This design was run with a modified .lib file in place of the original IHP SG13G2 PDK's. Gate delays, capacitances and power were changed (see the excerpt below), so these are not the results of the original IHP SG13G2. The PDK's .lef, .gds and wire RC files are unchanged.

$ cat src/rtl/dc_ipu_array_divider_pipe.sv
// -----------------------------------------------------------------------------
// dc_ipu_array_divider_pipe
// Fully pipelined unsigned restoring array divider. One operand pair can be
// accepted every cycle. Each pair then passes through WIDTH restoring steps
// before the result leaves the block. The pipeline is valid/ready handshaked,
// with a single global advance enable: the whole array either shifts by one
// bank or holds.
//
// Ports
//   clk          rising-edge clock
//   nreset       asynchronous, active-low reset
//   in_valid     dividend/divisor valid
//   in_ready     pair accepted this cycle (combinational from out_ready/out_valid)
//   dividend     unsigned dividend
//   divisor      unsigned divisor
//   out_valid    result valid (bank WIDTH)
//   out_ready    consumer accepts the result this cycle
//   quotient     unsigned quotient (all ones when divisor == 0)
//   remainder    unsigned remainder (equals dividend when divisor == 0)
//   div_by_zero  result belongs to a pair with divisor == 0
// -----------------------------------------------------------------------------
module dc_ipu_array_divider_pipe #(
    parameter int WIDTH = 16
) (
    input  logic             clk,
    input  logic             nreset,
    input  logic             in_valid,
    output logic             in_ready,
    input  logic [WIDTH-1:0] dividend,
    input  logic [WIDTH-1:0] divisor,
    output logic             out_valid,
    input  logic             out_ready,
    output logic [WIDTH-1:0] quotient,
    output logic [WIDTH-1:0] remainder,
    output logic             div_by_zero
);

    // Bank 0 holds the accepted operands. Bank k holds the state after k
    // restoring steps.
    logic             vld_q [0:WIDTH];
    logic [WIDTH-1:0] dsr_q [0:WIDTH];
    logic [WIDTH-1:0] rem_q [0:WIDTH];
    logic [WIDTH-1:0] dvd_q [0:WIDTH];   // unconsumed dividend bits, MSB first
    logic [WIDTH-1:0] quo_q [0:WIDTH];   // quotient bits shift in at the LSB
    logic             dbz_q [0:WIDTH];

    // Next-state values produced by each restoring step.
    logic [WIDTH-1:0] rem_d [1:WIDTH];
    logic [WIDTH-1:0] dvd_d [1:WIDTH];
    logic [WIDTH-1:0] quo_d [1:WIDTH];

    logic adv;

    assign adv      = out_ready | ~out_valid;
    assign in_ready = adv;

    for (genvar k = 1; k <= WIDTH; k++) begin : g_step
        logic [WIDTH:0] t;
        logic           ge;

        assign t  = {rem_q[k-1], dvd_q[k-1][WIDTH-1]};
        assign ge = (t >= {1'b0, dsr_q[k-1]});
        // The compare is done at WIDTH+1 bits. When ge is set, t - divisor is
        // smaller than the divisor, so its low WIDTH bits equal the full
        // difference. That is why a WIDTH-bit subtraction is enough here.
        assign rem_d[k] = ge ? (t[WIDTH-1:0] - dsr_q[k-1]) : t[WIDTH-1:0];
        assign dvd_d[k] = {dvd_q[k-1][WIDTH-2:0], 1'b0};
        assign quo_d[k] = {quo_q[k-1][WIDTH-2:0], ge};
    end

    always_ff @(posedge clk or negedge nreset) begin
        if (!nreset) begin
            for (int i = 0; i <= WIDTH; i++) begin
                vld_q[i] <= 1'b0;
                dsr_q[i] <= '0;
                rem_q[i] <= '0;
                dvd_q[i] <= '0;
                quo_q[i] <= '0;
                dbz_q[i] <= 1'b0;
            end
        end else if (adv) begin
            vld_q[0] <= in_valid;
            dsr_q[0] <= divisor;
            rem_q[0] <= '0;
            dvd_q[0] <= dividend;
            quo_q[0] <= '0;
            dbz_q[0] <= (divisor == '0);
            for (int i = 1; i <= WIDTH; i++) begin
                vld_q[i] <= vld_q[i-1];
                dsr_q[i] <= dsr_q[i-1];
                rem_q[i] <= rem_d[i];
                dvd_q[i] <= dvd_d[i];
                quo_q[i] <= quo_d[i];
                dbz_q[i] <= dbz_q[i-1];
            end
        end
    end

    // Invalid slots carry junk internally, so the outputs are masked to 0.
    assign out_valid   = vld_q[WIDTH];
    assign quotient    = vld_q[WIDTH] ? quo_q[WIDTH] : '0;
    assign remainder   = vld_q[WIDTH] ? rem_q[WIDTH] : '0;
    assign div_by_zero = vld_q[WIDTH] & dbz_q[WIDTH];

endmodule

$ cat config.mk
export PLATFORM = ihp-sg13g2
export DESIGN_NAME = dc_ipu_array_divider_pipe
export DESIGN_NICKNAME = d
export VERILOG_FILES = /design/src/rtl/dc_ipu_array_divider_pipe.sv
export SDC_FILE = /design/constraint.sdc
export NUM_CORES = 2
export LEC_CHECK = 0
export ABC_CLOCK_PERIOD_IN_PS = 1900
export BUFFER_PORTS_ARGS = -buffer_cell sg13g2_buf_2
export CORE_MARGIN = 20
export CORE_UTILIZATION = 56
export CTS_CLUSTER_DIAMETER = 80
export CTS_CLUSTER_SIZE = 4
export DETAILED_ROUTE_END_ITERATION = 6
export LIB_FILES = /design/modified/sg13g2_stdcell_typ_1p20V_25C.lib
export PLACE_DENSITY = 0.84
export RECOVER_POWER = 100
export SETUP_SLACK_MARGIN = 0.05
export SLEW_MARGIN = 20
export SYNTH_ARGS = -nofsm -noshare
export SYNTH_HDL_FRONTEND = slang
export SYNTH_SLANG_ARGS = --single-unit
$ cat constraint.sdc
create_clock -name clk -period 1.9 [get_ports clk]
set_input_delay 0.095 -clock clk [delete_from_list [all_inputs] [get_ports clk]]
set_output_delay 0.095 -clock clk [all_outputs]
set_load 0.02 [all_outputs]
$ cat ihp-sg13g2_excerpts/config.mk
# Some lines of ihp-sg13g2/config.mk
# A value set with ?= is a default, which the design's own settings replace.
export DONT_USE_CELLS += \
sg13g2_lgcp_1 \
sg13g2_sighold \
sg13g2_slgcp_1 \
sg13g2_dfrbp_2
export IO_PLACER_V ?= Metal2
export IO_PLACER_H ?= Metal3
export CORE_MARGIN ?= 17.5
export PLACE_DENSITY ?= 0.65
export MIN_ROUTING_LAYER    ?= Metal2
export MAX_ROUTING_LAYER    ?= Metal5
$ cat ihp-sg13g2_excerpts/tech.lef
# Some lines of ihp-sg13g2/lef/sg13g2_tech.lef
LAYER Metal1
  TYPE ROUTING ;
  DIRECTION HORIZONTAL ;
  PITCH 0.42 ;
  WIDTH 0.16 ;
END Metal1
LAYER Metal2
  TYPE ROUTING ;
  DIRECTION VERTICAL ;
  PITCH 0.48 ;
  WIDTH 0.20 ;
END Metal2
LAYER Metal3
  TYPE ROUTING ;
  DIRECTION HORIZONTAL ;
  PITCH 0.42 ;
  WIDTH 0.20 ;
END Metal3
LAYER Metal4
  TYPE ROUTING ;
  DIRECTION VERTICAL ;
  PITCH 0.48 ;
  WIDTH 0.20 ;
END Metal4
LAYER Metal5
  TYPE ROUTING ;
  DIRECTION HORIZONTAL ;
  PITCH 0.42 ;
  WIDTH 0.20 ;
END Metal5
# Some lines of ihp-sg13g2/lef/sg13g2_stdcell.lef
SITE CoreSite
  CLASS CORE ;
  SIZE 0.48 BY 3.78 ;
END CoreSite
$ cat ihp-sg13g2_excerpts/setRC.tcl
# Some lines of ihp-sg13g2/setRC.tcl
# kohm/um and pF/um, for estimates until the routed wires are extracted.
set_layer_rc -layer Metal2 -resistance 2.53519E-03 -capacitance 1.69121E-04
set_layer_rc -layer Metal3 -resistance 1.54329E-03 -capacitance 1.82832E-04
set_layer_rc -layer Metal4 -resistance 6.31424E-04 -capacitance 1.66454E-04
set_layer_rc -layer Metal5 -resistance 6.84051E-04 -capacitance 8.57431E-05
set_wire_rc -signal -resistance 2.07259E-03 -capacitance 1.73072E-04
set_wire_rc -clock -resistance 2.48603E-03 -capacitance 1.44812E-04
$ cat ihp-sg13g2_excerpts/modified/cells.lib
/* modified .lib: these are not the original PDK's values */
/* An excerpt, not the whole library; the values are the modified ones that the flow read. It holds,
   for a selection of cell families, the type with the most instances after synthesis. It also
   covers part of the worst setup path after layout. Some of that path's arcs have their delay
   table, with only the index points near the path's slews and loads. Of an arc's conditions, only
   those that set its delay on the path are kept. The other tables are samples, cut to their first
   index points. Everything else is left out. */
/* /design/modified/sg13g2_stdcell_typ_1p20V_25C.lib (modified) */
library (sg13g2_stdcell_typ_1p20V_25C) {
  delay_model : table_lookup;
  capacitive_load_unit (1,pf);
  leakage_power_unit : "1pW";
  time_unit : "1ns";
  voltage_unit : "1V";
  nom_voltage : 1.2;
  power_lut_template (POWER_7x7ds1) {
    variable_1 : input_transition_time;
    variable_2 : total_output_net_capacitance;
  }
  lu_table_template (TIMING_DELAY_7x7ds1) {
    variable_1 : input_net_transition;
    variable_2 : total_output_net_capacitance;
  }
  power_lut_template (passive_POWER_7x1ds1) {
    variable_1 : input_transition_time;
  }
  cell (sg13g2_a21oi_1) {
    area : 9.072;
    cell_leakage_power : 78.9891;
    pin (Y) {
      direction : "output";
      function : "!((A1*A2)+B1)";
    }
    pin (A1) {
      direction : "input";
      capacitance : 0.00256183;
    }
    pin (A2) {
      direction : "input";
      capacitance : 0.00259207;
    }
    pin (B1) {
      direction : "input";
      capacitance : 0.00244655;
    }
  }
  cell (sg13g2_a221oi_1) {
    area : 14.5152;
    pin (Y) {
      direction : "output";
      function : "!((A1*A2)+(B1*B2)+C1)";
      timing () {
        related_pin : "B1";
        timing_sense : negative_unate;
        timing_type : combinational;
        when : "(A1 * !A2 * B2 * !C1)";
        cell_rise (TIMING_DELAY_7x7ds1) {
          index_1 ("0.0186, 0.0966");
          index_2 ("0.001, 0.0234");
          values ( \
            "0.0916182, 0.284383", \
            "0.117221, 0.312912" \
          );
        }
      }
    }
    pin (A1) {
      direction : "input";
      capacitance : 0.00252157;
    }
    pin (A2) {
      direction : "input";
      capacitance : 0.0025521;
    }
    pin (B1) {
      direction : "input";
      capacitance : 0.00248585;
    }
    pin (B2) {
      direction : "input";
      capacitance : 0.0025675;
    }
    pin (C1) {
      direction : "input";
      capacitance : 0.00242752;
    }
  }
  cell (sg13g2_and2_1) {
    area : 9.072;
    cell_leakage_power : 86.6943;
    pin (X) {
      direction : "output";
      function : "(A*B)";
      timing () {
        related_pin : "A";
        timing_sense : positive_unate;
        timing_type : combinational;
        cell_rise (TIMING_DELAY_7x7ds1) {
          index_1 ("0.0186, 0.0966");
          index_2 ("0.001, 0.0234");
          values ( \
            "0.0603307, 0.122925", \
            "0.0896234, 0.153103" \
          );
        }
      }
    }
    pin (A) {
      direction : "input";
      capacitance : 0.00203405;
    }
    pin (B) {
      direction : "input";
      capacitance : 0.0020289;
    }
  }
  cell (sg13g2_buf_1) {
    area : 7.2576;
    cell_leakage_power : 91.5631;
    pin (X) {
      direction : "output";
      function : "A";
      timing () {
        related_pin : "A";
        timing_sense : positive_unate;
        timing_type : combinational;
        cell_fall (TIMING_DELAY_7x7ds1) {
          index_1 ("0.0966, 0.174, 0.3294");
          index_2 ("0.001, 0.0234");
          values ( \
            "0.0735139, 0.122237", \
            "0.0906621, 0.140579", \
            "0.114144, 0.167347" \
          );
        }
      }
      internal_power () {
        related_pin : "A";
        rise_power (POWER_7x7ds1) {
          index_1 ("0.0186, 0.0966");
          index_2 ("0.001, 0.0234");
          values ( \
            "0.00337151, 0.00361341", \
            "0.0032114, 0.00340967" \
          );
        }
      }
    }
    pin (A) {
      direction : "input";
      capacitance : 0.00201442;
    }
  }
  cell (sg13g2_dfrbpq_1) {
    area : 48.9888;
    cell_leakage_power : 352.256;
    pin (Q) {
      direction : "output";
      function : "IQ";
    }
    pin (CLK) {
      direction : "input";
      capacitance : 0.00252041;
      internal_power () {
        rise_power (passive_POWER_7x1ds1) {
          index_1 ("0.0186, 0.0966");
          values ( \
            "0.0079537, 0.00767556" \
          );
        }
      }
    }
    pin (D) {
      direction : "input";
      capacitance : 0.00129185;
    }
    pin (RESET_B) {
      direction : "input";
      capacitance : 0.00462886;
    }
    ff (IQ,IQN) {
      clear : "RESET_B'";
      clocked_on : "CLK";
      next_state : "D";
    }
  }
  cell (sg13g2_dfrbpq_2) {
    area : 50.8032;
    pin (Q) {
      direction : "output";
      function : "IQ";
      timing () {
        related_pin : "CLK";
        timing_sense : non_unate;
        timing_type : rising_edge;
        cell_fall (TIMING_DELAY_7x7ds1) {
          index_1 ("0.0186, 0.0966");
          index_2 ("0.001, 0.0468, 0.078");
          values ( \
            "0.125097, 0.171877, 0.198171", \
            "0.15328, 0.200006, 0.226328" \
          );
        }
      }
    }
    pin (CLK) {
      direction : "input";
      capacitance : 0.00252894;
    }
    pin (D) {
      direction : "input";
      capacitance : 0.00129518;
    }
    pin (RESET_B) {
      direction : "input";
      capacitance : 0.00466896;
    }
    ff (IQ,IQN) {
      clear : "RESET_B'";
      clocked_on : "CLK";
      next_state : "D";
    }
  }
  cell (sg13g2_inv_1) {
    area : 5.4432;
    cell_leakage_power : 64.2633;
    pin (Y) {
      direction : "output";
      function : "!(A)";
      timing () {
        related_pin : "A";
        timing_sense : negative_unate;
        timing_type : combinational;
        cell_rise (TIMING_DELAY_7x7ds1) {
          index_1 ("0.0186, 0.0966, 0.174");
          index_2 ("0.001, 0.0234, 0.039");
          values ( \
            "0.0193308, 0.0798031, 0.120449", \
            "0.0374434, 0.119736, 0.162001", \
            "0.0464917, 0.151368, 0.198563" \
          );
        }
      }
    }
    pin (A) {
      direction : "input";
      capacitance : 0.00246601;
    }
  }
  cell (sg13g2_mux2_1) {
    area : 18.144;
    cell_leakage_power : 150.267;
    pin (X) {
      direction : "output";
      function : "(!S*A0)+(S*A1)";
      timing () {
        related_pin : "A0";
        timing_sense : positive_unate;
        timing_type : combinational;
        cell_rise (TIMING_DELAY_7x7ds1) {
          index_1 ("0.0186, 0.0966, 0.174");
          index_2 ("0.001, 0.0234");
          values ( \
            "0.0863164, 0.163473", \
            "0.125117, 0.202637", \
            "0.151521, 0.230016" \
          );
        }
      }
      internal_power () {
        related_pin : "S";
        rise_power (POWER_7x7ds1) {
          index_1 ("0.0186, 0.0966");
          index_2 ("0.001, 0.0234, 0.039");
          values ( \
            "0.00807833, 0.00841706, 0.00844153", \
            "0.00799703, 0.00831859, 0.00837057" \
          );
        }
      }
    }
    pin (A0) {
      direction : "input";
      capacitance : 0.00244688;
    }
    pin (A1) {
      direction : "input";
      capacitance : 0.00253846;
    }
    pin (S) {
      direction : "input";
      capacitance : 0.00444427;
    }
  }
  cell (sg13g2_nand2_1) {
    area : 7.2576;
    cell_leakage_power : 74.746;
    pin (Y) {
      direction : "output";
      function : "!(A*B)";
    }
    pin (A) {
      direction : "input";
      capacitance : 0.00202015;
    }
    pin (B) {
      direction : "input";
      capacitance : 0.00208468;
    }
  }
  cell (sg13g2_nand4_1) {
    area : 10.8864;
    pin (Y) {
      direction : "output";
      function : "!(A*B*C*D)";
      timing () {
        related_pin : "B";
        timing_sense : negative_unate;
        timing_type : combinational;
        cell_fall (TIMING_DELAY_7x7ds1) {
          index_1 ("0.0186, 0.0966, 0.174");
          index_2 ("0.001, 0.0234, 0.039");
          values ( \
            "0.0847556, 0.296546, 0.442123", \
            "0.115554, 0.334658, 0.480949", \
            "0.137488, 0.370798, 0.518165" \
          );
        }
      }
    }
    pin (A) {
      direction : "input";
      capacitance : 0.00200972;
    }
    pin (B) {
      direction : "input";
      capacitance : 0.00210724;
    }
    pin (C) {
      direction : "input";
      capacitance : 0.00212035;
    }
    pin (D) {
      direction : "input";
      capacitance : 0.00209954;
    }
  }
  cell (sg13g2_nor2_1) {
    area : 7.2576;
    cell_leakage_power : 45.6079;
    pin (Y) {
      direction : "output";
      function : "!(A+B)";
      timing () {
        related_pin : "A";
        timing_sense : negative_unate;
        timing_type : combinational;
        cell_rise (TIMING_DELAY_7x7ds1) {
          index_1 ("0.0186, 0.0966, 0.174");
          index_2 ("0.001, 0.0234, 0.039");
          values ( \
            "0.0587271, 0.242084, 0.367774", \
            "0.0918548, 0.285656, 0.411769", \
            "0.109855, 0.323674, 0.451396" \
          );
        }
      }
    }
    pin (A) {
      direction : "input";
      capacitance : 0.00282783;
    }
    pin (B) {
      direction : "input";
      capacitance : 0.00271473;
    }
  }
  cell (sg13g2_o21ai_1) {
    area : 9.072;
    cell_leakage_power : 77.2504;
    pin (Y) {
      direction : "output";
      function : "!((A1+A2)*B1)";
      timing () {
        related_pin : "A2";
        timing_sense : negative_unate;
        timing_type : combinational;
        cell_rise (TIMING_DELAY_7x7ds1) {
          index_1 ("0.0186, 0.0966");
          index_2 ("0.001, 0.0234");
          values ( \
            "0.0596535, 0.220691", \
            "0.0896553, 0.257032" \
          );
        }
      }
    }
    pin (A1) {
      direction : "input";
      capacitance : 0.00236009;
    }
    pin (A2) {
      direction : "input";
      capacitance : 0.00233842;
    }
    pin (B1) {
      direction : "input";
      capacitance : 0.00224674;
    }
  }
  cell (sg13g2_or2_1) {
    area : 9.072;
    cell_leakage_power : 97.6607;
    pin (X) {
      direction : "output";
      function : "(A+B)";
    }
    pin (A) {
      direction : "input";
      capacitance : 0.00172812;
    }
    pin (B) {
      direction : "input";
      capacitance : 0.00160798;
    }
  }
  cell (sg13g2_or3_1) {
    area : 12.7008;
    pin (X) {
      direction : "output";
      function : "(A+B+C)";
      timing () {
        related_pin : "A";
        timing_sense : positive_unate;
        timing_type : combinational;
        cell_rise (TIMING_DELAY_7x7ds1) {
          index_1 ("0.0966, 0.174, 0.3294");
          index_2 ("0.001, 0.0234");
          values ( \
            "0.0991155, 0.163068", \
            "0.125245, 0.190224", \
            "0.163603, 0.231" \
          );
        }
      }
    }
    pin (A) {
      direction : "input";
      capacitance : 0.00181596;
    }
    pin (B) {
      direction : "input";
      capacitance : 0.00176934;
    }
    pin (C) {
      direction : "input";
      capacitance : 0.00168216;
    }
  }
  cell (sg13g2_xnor2_1) {
    area : 14.5152;
    cell_leakage_power : 140.232;
    pin (Y) {
      direction : "output";
      function : "!(A^B)";
    }
    pin (A) {
      direction : "input";
      capacitance : 0.00477852;
    }
    pin (B) {
      direction : "input";
      capacitance : 0.00432506;
    }
  }
  cell (sg13g2_xor2_1) {
    area : 14.5152;
    pin (X) {
      direction : "output";
      function : "(A^B)";
      timing () {
        related_pin : "A";
        timing_sense : non_unate;
        timing_type : combinational;
        cell_fall (TIMING_DELAY_7x7ds1) {
          index_1 ("0.0966, 0.174, 0.3294");
          index_2 ("0.001, 0.0234, 0.039");
          values ( \
            "0.0740375, 0.178125, 0.243282", \
            "0.0932515, 0.210756, 0.278573", \
            "0.119987, 0.264624, 0.340291" \
          );
        }
      }
    }
    pin (A) {
      direction : "input";
      capacitance : 0.00488348;
    }
    pin (B) {
      direction : "input";
      capacitance : 0.00436527;
    }
  }
}
# results with the modified .lib
The excerpt's cells in the synthesized netlist

Cells by type:

| library cell                  | count | total area (sq um) |
|---|---|---|
| dfrbpq_1                      | 803   | 39,338.0 |
| buf_1                         | 597   | 4,332.8 |
| mux2_1                        | 460   | 8,346.2 |
| o21ai_1                       | 391   | 3,547.2 |
| nand2_1                       | 381   | 2,765.1 |
| nor2_1                        | 352   | 2,554.7 |
| a21oi_1                       | 281   | 2,549.2 |
| inv_1                         | 235   | 1,279.2 |
| xnor2_1                       | 198   | 2,874.0 |
| a221oi_1                      | 154   | 2,235.3 |
| and2_1                        | 121   | 1,097.7 |
| xor2_1                        | 87    | 1,262.8 |
| nand4_1                       | 33    | 359.3 |
| or2_1                         | 27    | 244.9 |
| or3_1                         | 13    | 165.1 |
| types not in the excerpt (22) | 856   | 8,959.2 |
| all cells                     | 4,989 | 81,910.8 |

Cell delays on the worst setup path of the routed design

Loads are pin plus wire capacitance. Wire resistance can move a delay away from a plain table lookup.

Path type: register -> register
Clock arrival at the launching flip-flop: 0.4342 ns

Arcs:

| library cell | timing arc | transitions  | input wire delay (ns) | input transition (ns) | fanout | load capacitance (pF) | cell delay (ns) | arrival at the output (ns) |
|---|---|---|---|---|---|---|---|---|
| dfrbpq_2     | CLK -> Q   | rise -> fall | 0.0000                | 0.0206                | 2      | 0.0068                | 0.1317          | 0.5660 |
| nand2b_1     | A_N -> Y   | fall -> fall | 0.0002                | 0.0188                | 2      | 0.0097                | 0.1184          | 0.6846 |
| buf_2        | A -> X     | fall -> fall | 0.0010                | 0.0818                | 1      | 0.0072                | 0.0849          | 0.7705 |
| a21oi_2      | A2 -> Y    | fall -> rise | 0.0005                | 0.0225                | 2      | 0.0126                | 0.0825          | 0.8535 |
| buf_1        | A -> X     | rise -> rise | 0.0012                | 0.0760                | 1      | 0.0055                | 0.0752          | 0.9299 |
| o21ai_1      | A1 -> Y    | rise -> fall | 0.0004                | 0.0289                | 1      | 0.0075                | 0.0789          | 1.0092 |
| buf_2        | A -> X     | fall -> fall | 0.0008                | 0.0638                | 3      | 0.0181                | 0.0899          | 1.0998 |
| o21ai_1      | A2 -> Y    | fall -> rise | 0.0012                | 0.0350                | 2      | 0.0103                | 0.1330          | 1.2340 |
| buf_2        | A -> X     | rise -> rise | 0.0010                | 0.1392                | 1      | 0.0150                | 0.1098          | 1.3448 |
| nand4_1      | B -> Y     | rise -> fall | 0.0023                | 0.0389                | 1      | 0.0178                | 0.2522          | 1.5994 |
| buf_2        | A -> X     | fall -> fall | 0.0016                | 0.2792                | 2      | 0.0162                | 0.1425          | 1.7435 |
| a22oi_1      | A2 -> Y    | fall -> rise | 0.0020                | 0.0396                | 3      | 0.0283                | 0.2192          | 1.9646 |
| o21ai_1      | A2 -> Y    | rise -> fall | 0.0015                | 0.2568                | 2      | 0.0084                | 0.1314          | 2.0975 |
| buf_1        | A -> X     | fall -> fall | 0.0006                | 0.0981                | 1      | 0.0047                | 0.0817          | 2.1799 |
| a221oi_1     | B1 -> Y    | fall -> rise | 0.0003                | 0.0229                | 2      | 0.0123                | 0.1904          | 2.3705 |
| or3_1        | A -> X     | rise -> rise | 0.0009                | 0.2069                | 2      | 0.0128                | 0.1672          | 2.5387 |
| buf_2        | A -> X     | rise -> rise | 0.0013                | 0.0626                | 1      | 0.0082                | 0.0757          | 2.6156 |
| a21oi_2      | A1 -> Y    | rise -> fall | 0.0008                | 0.0256                | 2      | 0.0412                | 0.1168          | 2.7332 |
| nand3_1      | B -> Y     | fall -> rise | 0.0068                | 0.1509                | 1      | 0.0115                | 0.1321          | 2.8722 |
| xor2_1       | A -> X     | rise -> fall | 0.0009                | 0.0998                | 1      | 0.0041                | 0.0890          | 2.9620 |
| o21ai_1      | A1 -> Y    | fall -> rise | 0.0003                | 0.0594                | 1      | 0.0246                | 0.2523          | 3.2147 |

Arrival: 3.2171 ns
Data required time: 2.1181 ns
Slack: -1.0990 ns

# results with the modified .lib
==> impl_metrics.yaml <==
yosys:
  syn-num-nets: 5025
  ys_top_cells_by_count: "dfrbpq_1 (803), buf_1 (597), mux2_1 (460), o21ai_1 (391), nand2_1 (381)"
  yosys-top-cells-area: "dfrbpq_1 (48%), mux2_1 (10%), buf_1 (5.3%)"
  avgSynthCellArea_um2: 16.42
  synth_most_common_cell: "dfrbpq_1"
  synth_seq_cells: 803
  synth_top_area_share_pct: 48.03
  syn_area_um2: 81910
  synth_top_area_cell: "dfrbpq_1"
  synth-seq-area-share_pct: 48.03
  syn-instance-count: 4989
  ys_types: 37
  ys.flop_type: "dfrbpq_1"
  yosysWarnings: 1
placement:
  globalplace.congestion: 0.4679
  portBuffers: 70
  hpwl_um: 109400
  placed_cells: 5166
  dp_slack_ns: -0.4934
floorplanning:
  rows: 100
  die_w_um: 422.5
  tapCellCount: 0
  initial_core_util_pct: 56.72
  die-area_um2: 178500
  core_um2: 144400
  io_pins: 71
  die_h_um: 422.5
clock_tree:
  clk_path_buf_depth: 4
  root_buffer: "buf_16"
  numClockSinks: 803
  cts_tree: "built"
  cts-buffers-inserted: 250
  clkLatencyLatePin_ns: 0.48
  cts.clk_slew.worst_paths_ns: 0.03
  htreeDepth: 5
min_path:
  hold_path_class: "in2reg"
  holdPathEnd: "vld_q[16]"
  hold_depth: 3
  worstHoldStart: "in_valid"
power_and_ir_drop:
  power.density_nw_per_um2: 897.9
  p_leak_nw: 2825
  power_mw: 93.55
  ir_drop_mv: 26.40
finish:
  drive_gt1_share_pct: 14.99
  area_delta_synth_final_pct: 27.19
  nFillCells: 4630
  stdcell_count: 6191
  antennaDiodeCount: 0
  layout.nets: 6219
sta:
  fmax_ghz: 0.3334
  hold_ws_ns: 0.1418
  hold_violations: 0
  fin_crit_sh_pct: 157.8
  finalCriticalPeriod_ns: 2.999
  setup_ws_ns: -1.099
  slew_headroom_pct: 78.55
  skew_ns: 0.1521
  drv_fanout: 1
  tightestPinTransition_ns: 0.5379
  rsz0062_at_grt: "yes"
  setup_tns_ns: -175.89
  slew_violations: 0
  setup_viol: 305
grt:
  grt_max_degree: 17
  grt_usage_pct: 18.17
  grt_overflow: 0
  antenna_found_initial: 0
  first_global_vias: 45620
  grt_pass1_wl_um: 375100
critical_path:
  r2r_slack_ns: -1.10
  r2r-start: "dvd_q[79]"
  worstSetupPathType: "reg2reg"
  worst_ep_arrival_time_ns: 3.22
  worstPathRequired_ns: 2.12
  reg2reg_depth: 20
  worstPathMaxFanout: 3
  timing.rr.end: "g_step[14].t[1]"
  endpoint_kind: "flop"
  critPathLaunchType: "flop"
drt:
  wirelength_um: 309100
  dr_total_vias: 54800
  avgRoutedWirePerCell_um: 49.93
  wl_metal3_um: 94420
  ant_nets: 0
  wl_metal2_um: 118500
  metal4_length_um: 91670
  first_iter_violations: 8905
  drcViolationCount: 129
  first_pass_iters: 7
  vias_per_cell: 8.851
status:
  violations: "design-rule violations, max-fanout violations, negative setup slack"
  status: "complete, but fails checks"
job:
  max-cap-violations: 0
==> critical path: stages (launching register included) <==
cell      delay [ns]
dfrbpq_2        0.13
nand2b_1        0.12
buf_2           0.08
a21oi_2         0.08
buf_1           0.08
o21ai_1         0.08
buf_2           0.09
o21ai_1         0.13
buf_2           0.11
nand4_1         0.25
buf_2           0.14
a22oi_1         0.22
o21ai_1         0.13
buf_1           0.08
a221oi_1        0.19
or3_1           0.17
buf_2           0.08
a21oi_2         0.12
nand3_1         0.13
xor2_1          0.09
o21ai_1         0.25
==> state kept, by name, summed over array words and instances, names as in the netlist <==
| name | count |
|---|---|
| out_valid | 1 |
| vld_q | 16 |
| rem_q | 16 |
| g_step.t | 225 |
| dsr_q | 256 |
| quo_q | 16 |
| dbz_q | 17 |
| dvd_d | 120 |
| quo_d | 120 |
| dvd_q | 16 |
==> timing repair <==
| action | CTS | global route |
|---|---|---|
| hold buffers | 33 | 1 |
| pin swaps | 294 | 329 |
| gates resized for setup | 216 | 327 |
| setup buffers | 590 | 250 |
| endpoints found under the setup margin | 237 | 239 |
| endpoints found under the hold margin | 34 | 1 |
==> final cells by class <==
| class | instances | area (um^2) | area share [%] |
|---|---|---|---|
| flip-flops and latches | 803 | 39400 | 37.82 |
| multi-input cells | 3254 | 37470 | 35.96 |
| repair buffers | 1638 | 14280 | 13.71 |
| clock buffers | 259 | 11750 | 11.28 |
| inverters | 236 | 1285 | 1.233 |
| clock inverters | 1 | 5.443 | 0.005225 |
==> cell families (layout without fill, tap and decap cells) <==
kind of cell,Yosys count,count (layout),share of synthesized area (%)
flops,803,803,48.03
simple gates,1552,1552,16.48
buf+inv,932,2134,8.165
xor+xnor,285,285,5.050
compound gates,957,957,12.09
mux,460,460,10.19
==> power breakdown <==
| part | internal [mW] | switching [mW] |
|---|---|---|
| Clock | 11.7 | 8.23 |
| Sequential | 24.0 | 5.92 |
| Combinational | 15.6 | 28.1 |
==> metal layers <==
| metal | vias to the layer above | share of wire (%) | global-route usage [%] |
|---|---|---|---|
| Metal1 | 19750 | - | - |
| Metal2 | 25190 | 38 | 46.24 |
| Metal3 | 8680 | 31 | 20.18 |
| Metal4 | 1178 | 30 | 9.923 |
| Metal5 | - | 1.5 | 0.02092 |
==> worst max path at each step <==
stage,startpoint,cells after the start,end,slack [ns]
after global routing,dsr_q[208],22,g_step[5].t[1],-1.14
final,dvd_q[79],20,g_step[14].t[1],-1.10
after floorplan,dsr_q[144],18,g_step[9].t[16],-0.10
after CTS,dsr_q[48],17,g_step[15].t[2],-0.42
after global placement,g_step[12].t[6],16,g_step[13].t[1],-0.19
after detailed placement,dsr_q[208],14,g_step[5].t[4],-0.49
==> metrics by stage <==
stage / area, um^2 / utilization (%)
after floorplan: 82430 / -
after global placement: 83810 / 58.03
after detailed placement: 83810 / 58.03
after CTS: 101400 / 70.19
after global routing: 104200 / 72.14
final: 104200 / 72.14
==> layout by cell type (no fill, tap or decap), types with 39 or more instances in the layout <==
cell type,n
a21o_1,69
nand3_1,69
inv_1,237
nor2_1,310
xor2_1,87
a221oi_1,154
nor4_2,39
nor3_1,51
buf_16,269
nor3_2,46
a21oi_1,215
and3_1,54
buf_8,71
a22oi_1,56
dfrbpq_1,770
nand2_1,324
xnor2_1,198
nor2b_2,44
nor2b_1,112
nand2_2,57
buf_1,1283
nor2_2,45
o21ai_1,391
mux2_1,459
nand2b_1,126
and2_1,121
a21oi_2,70
buf_2,220
Note: power is estimated with default switching activity, not from simulation.
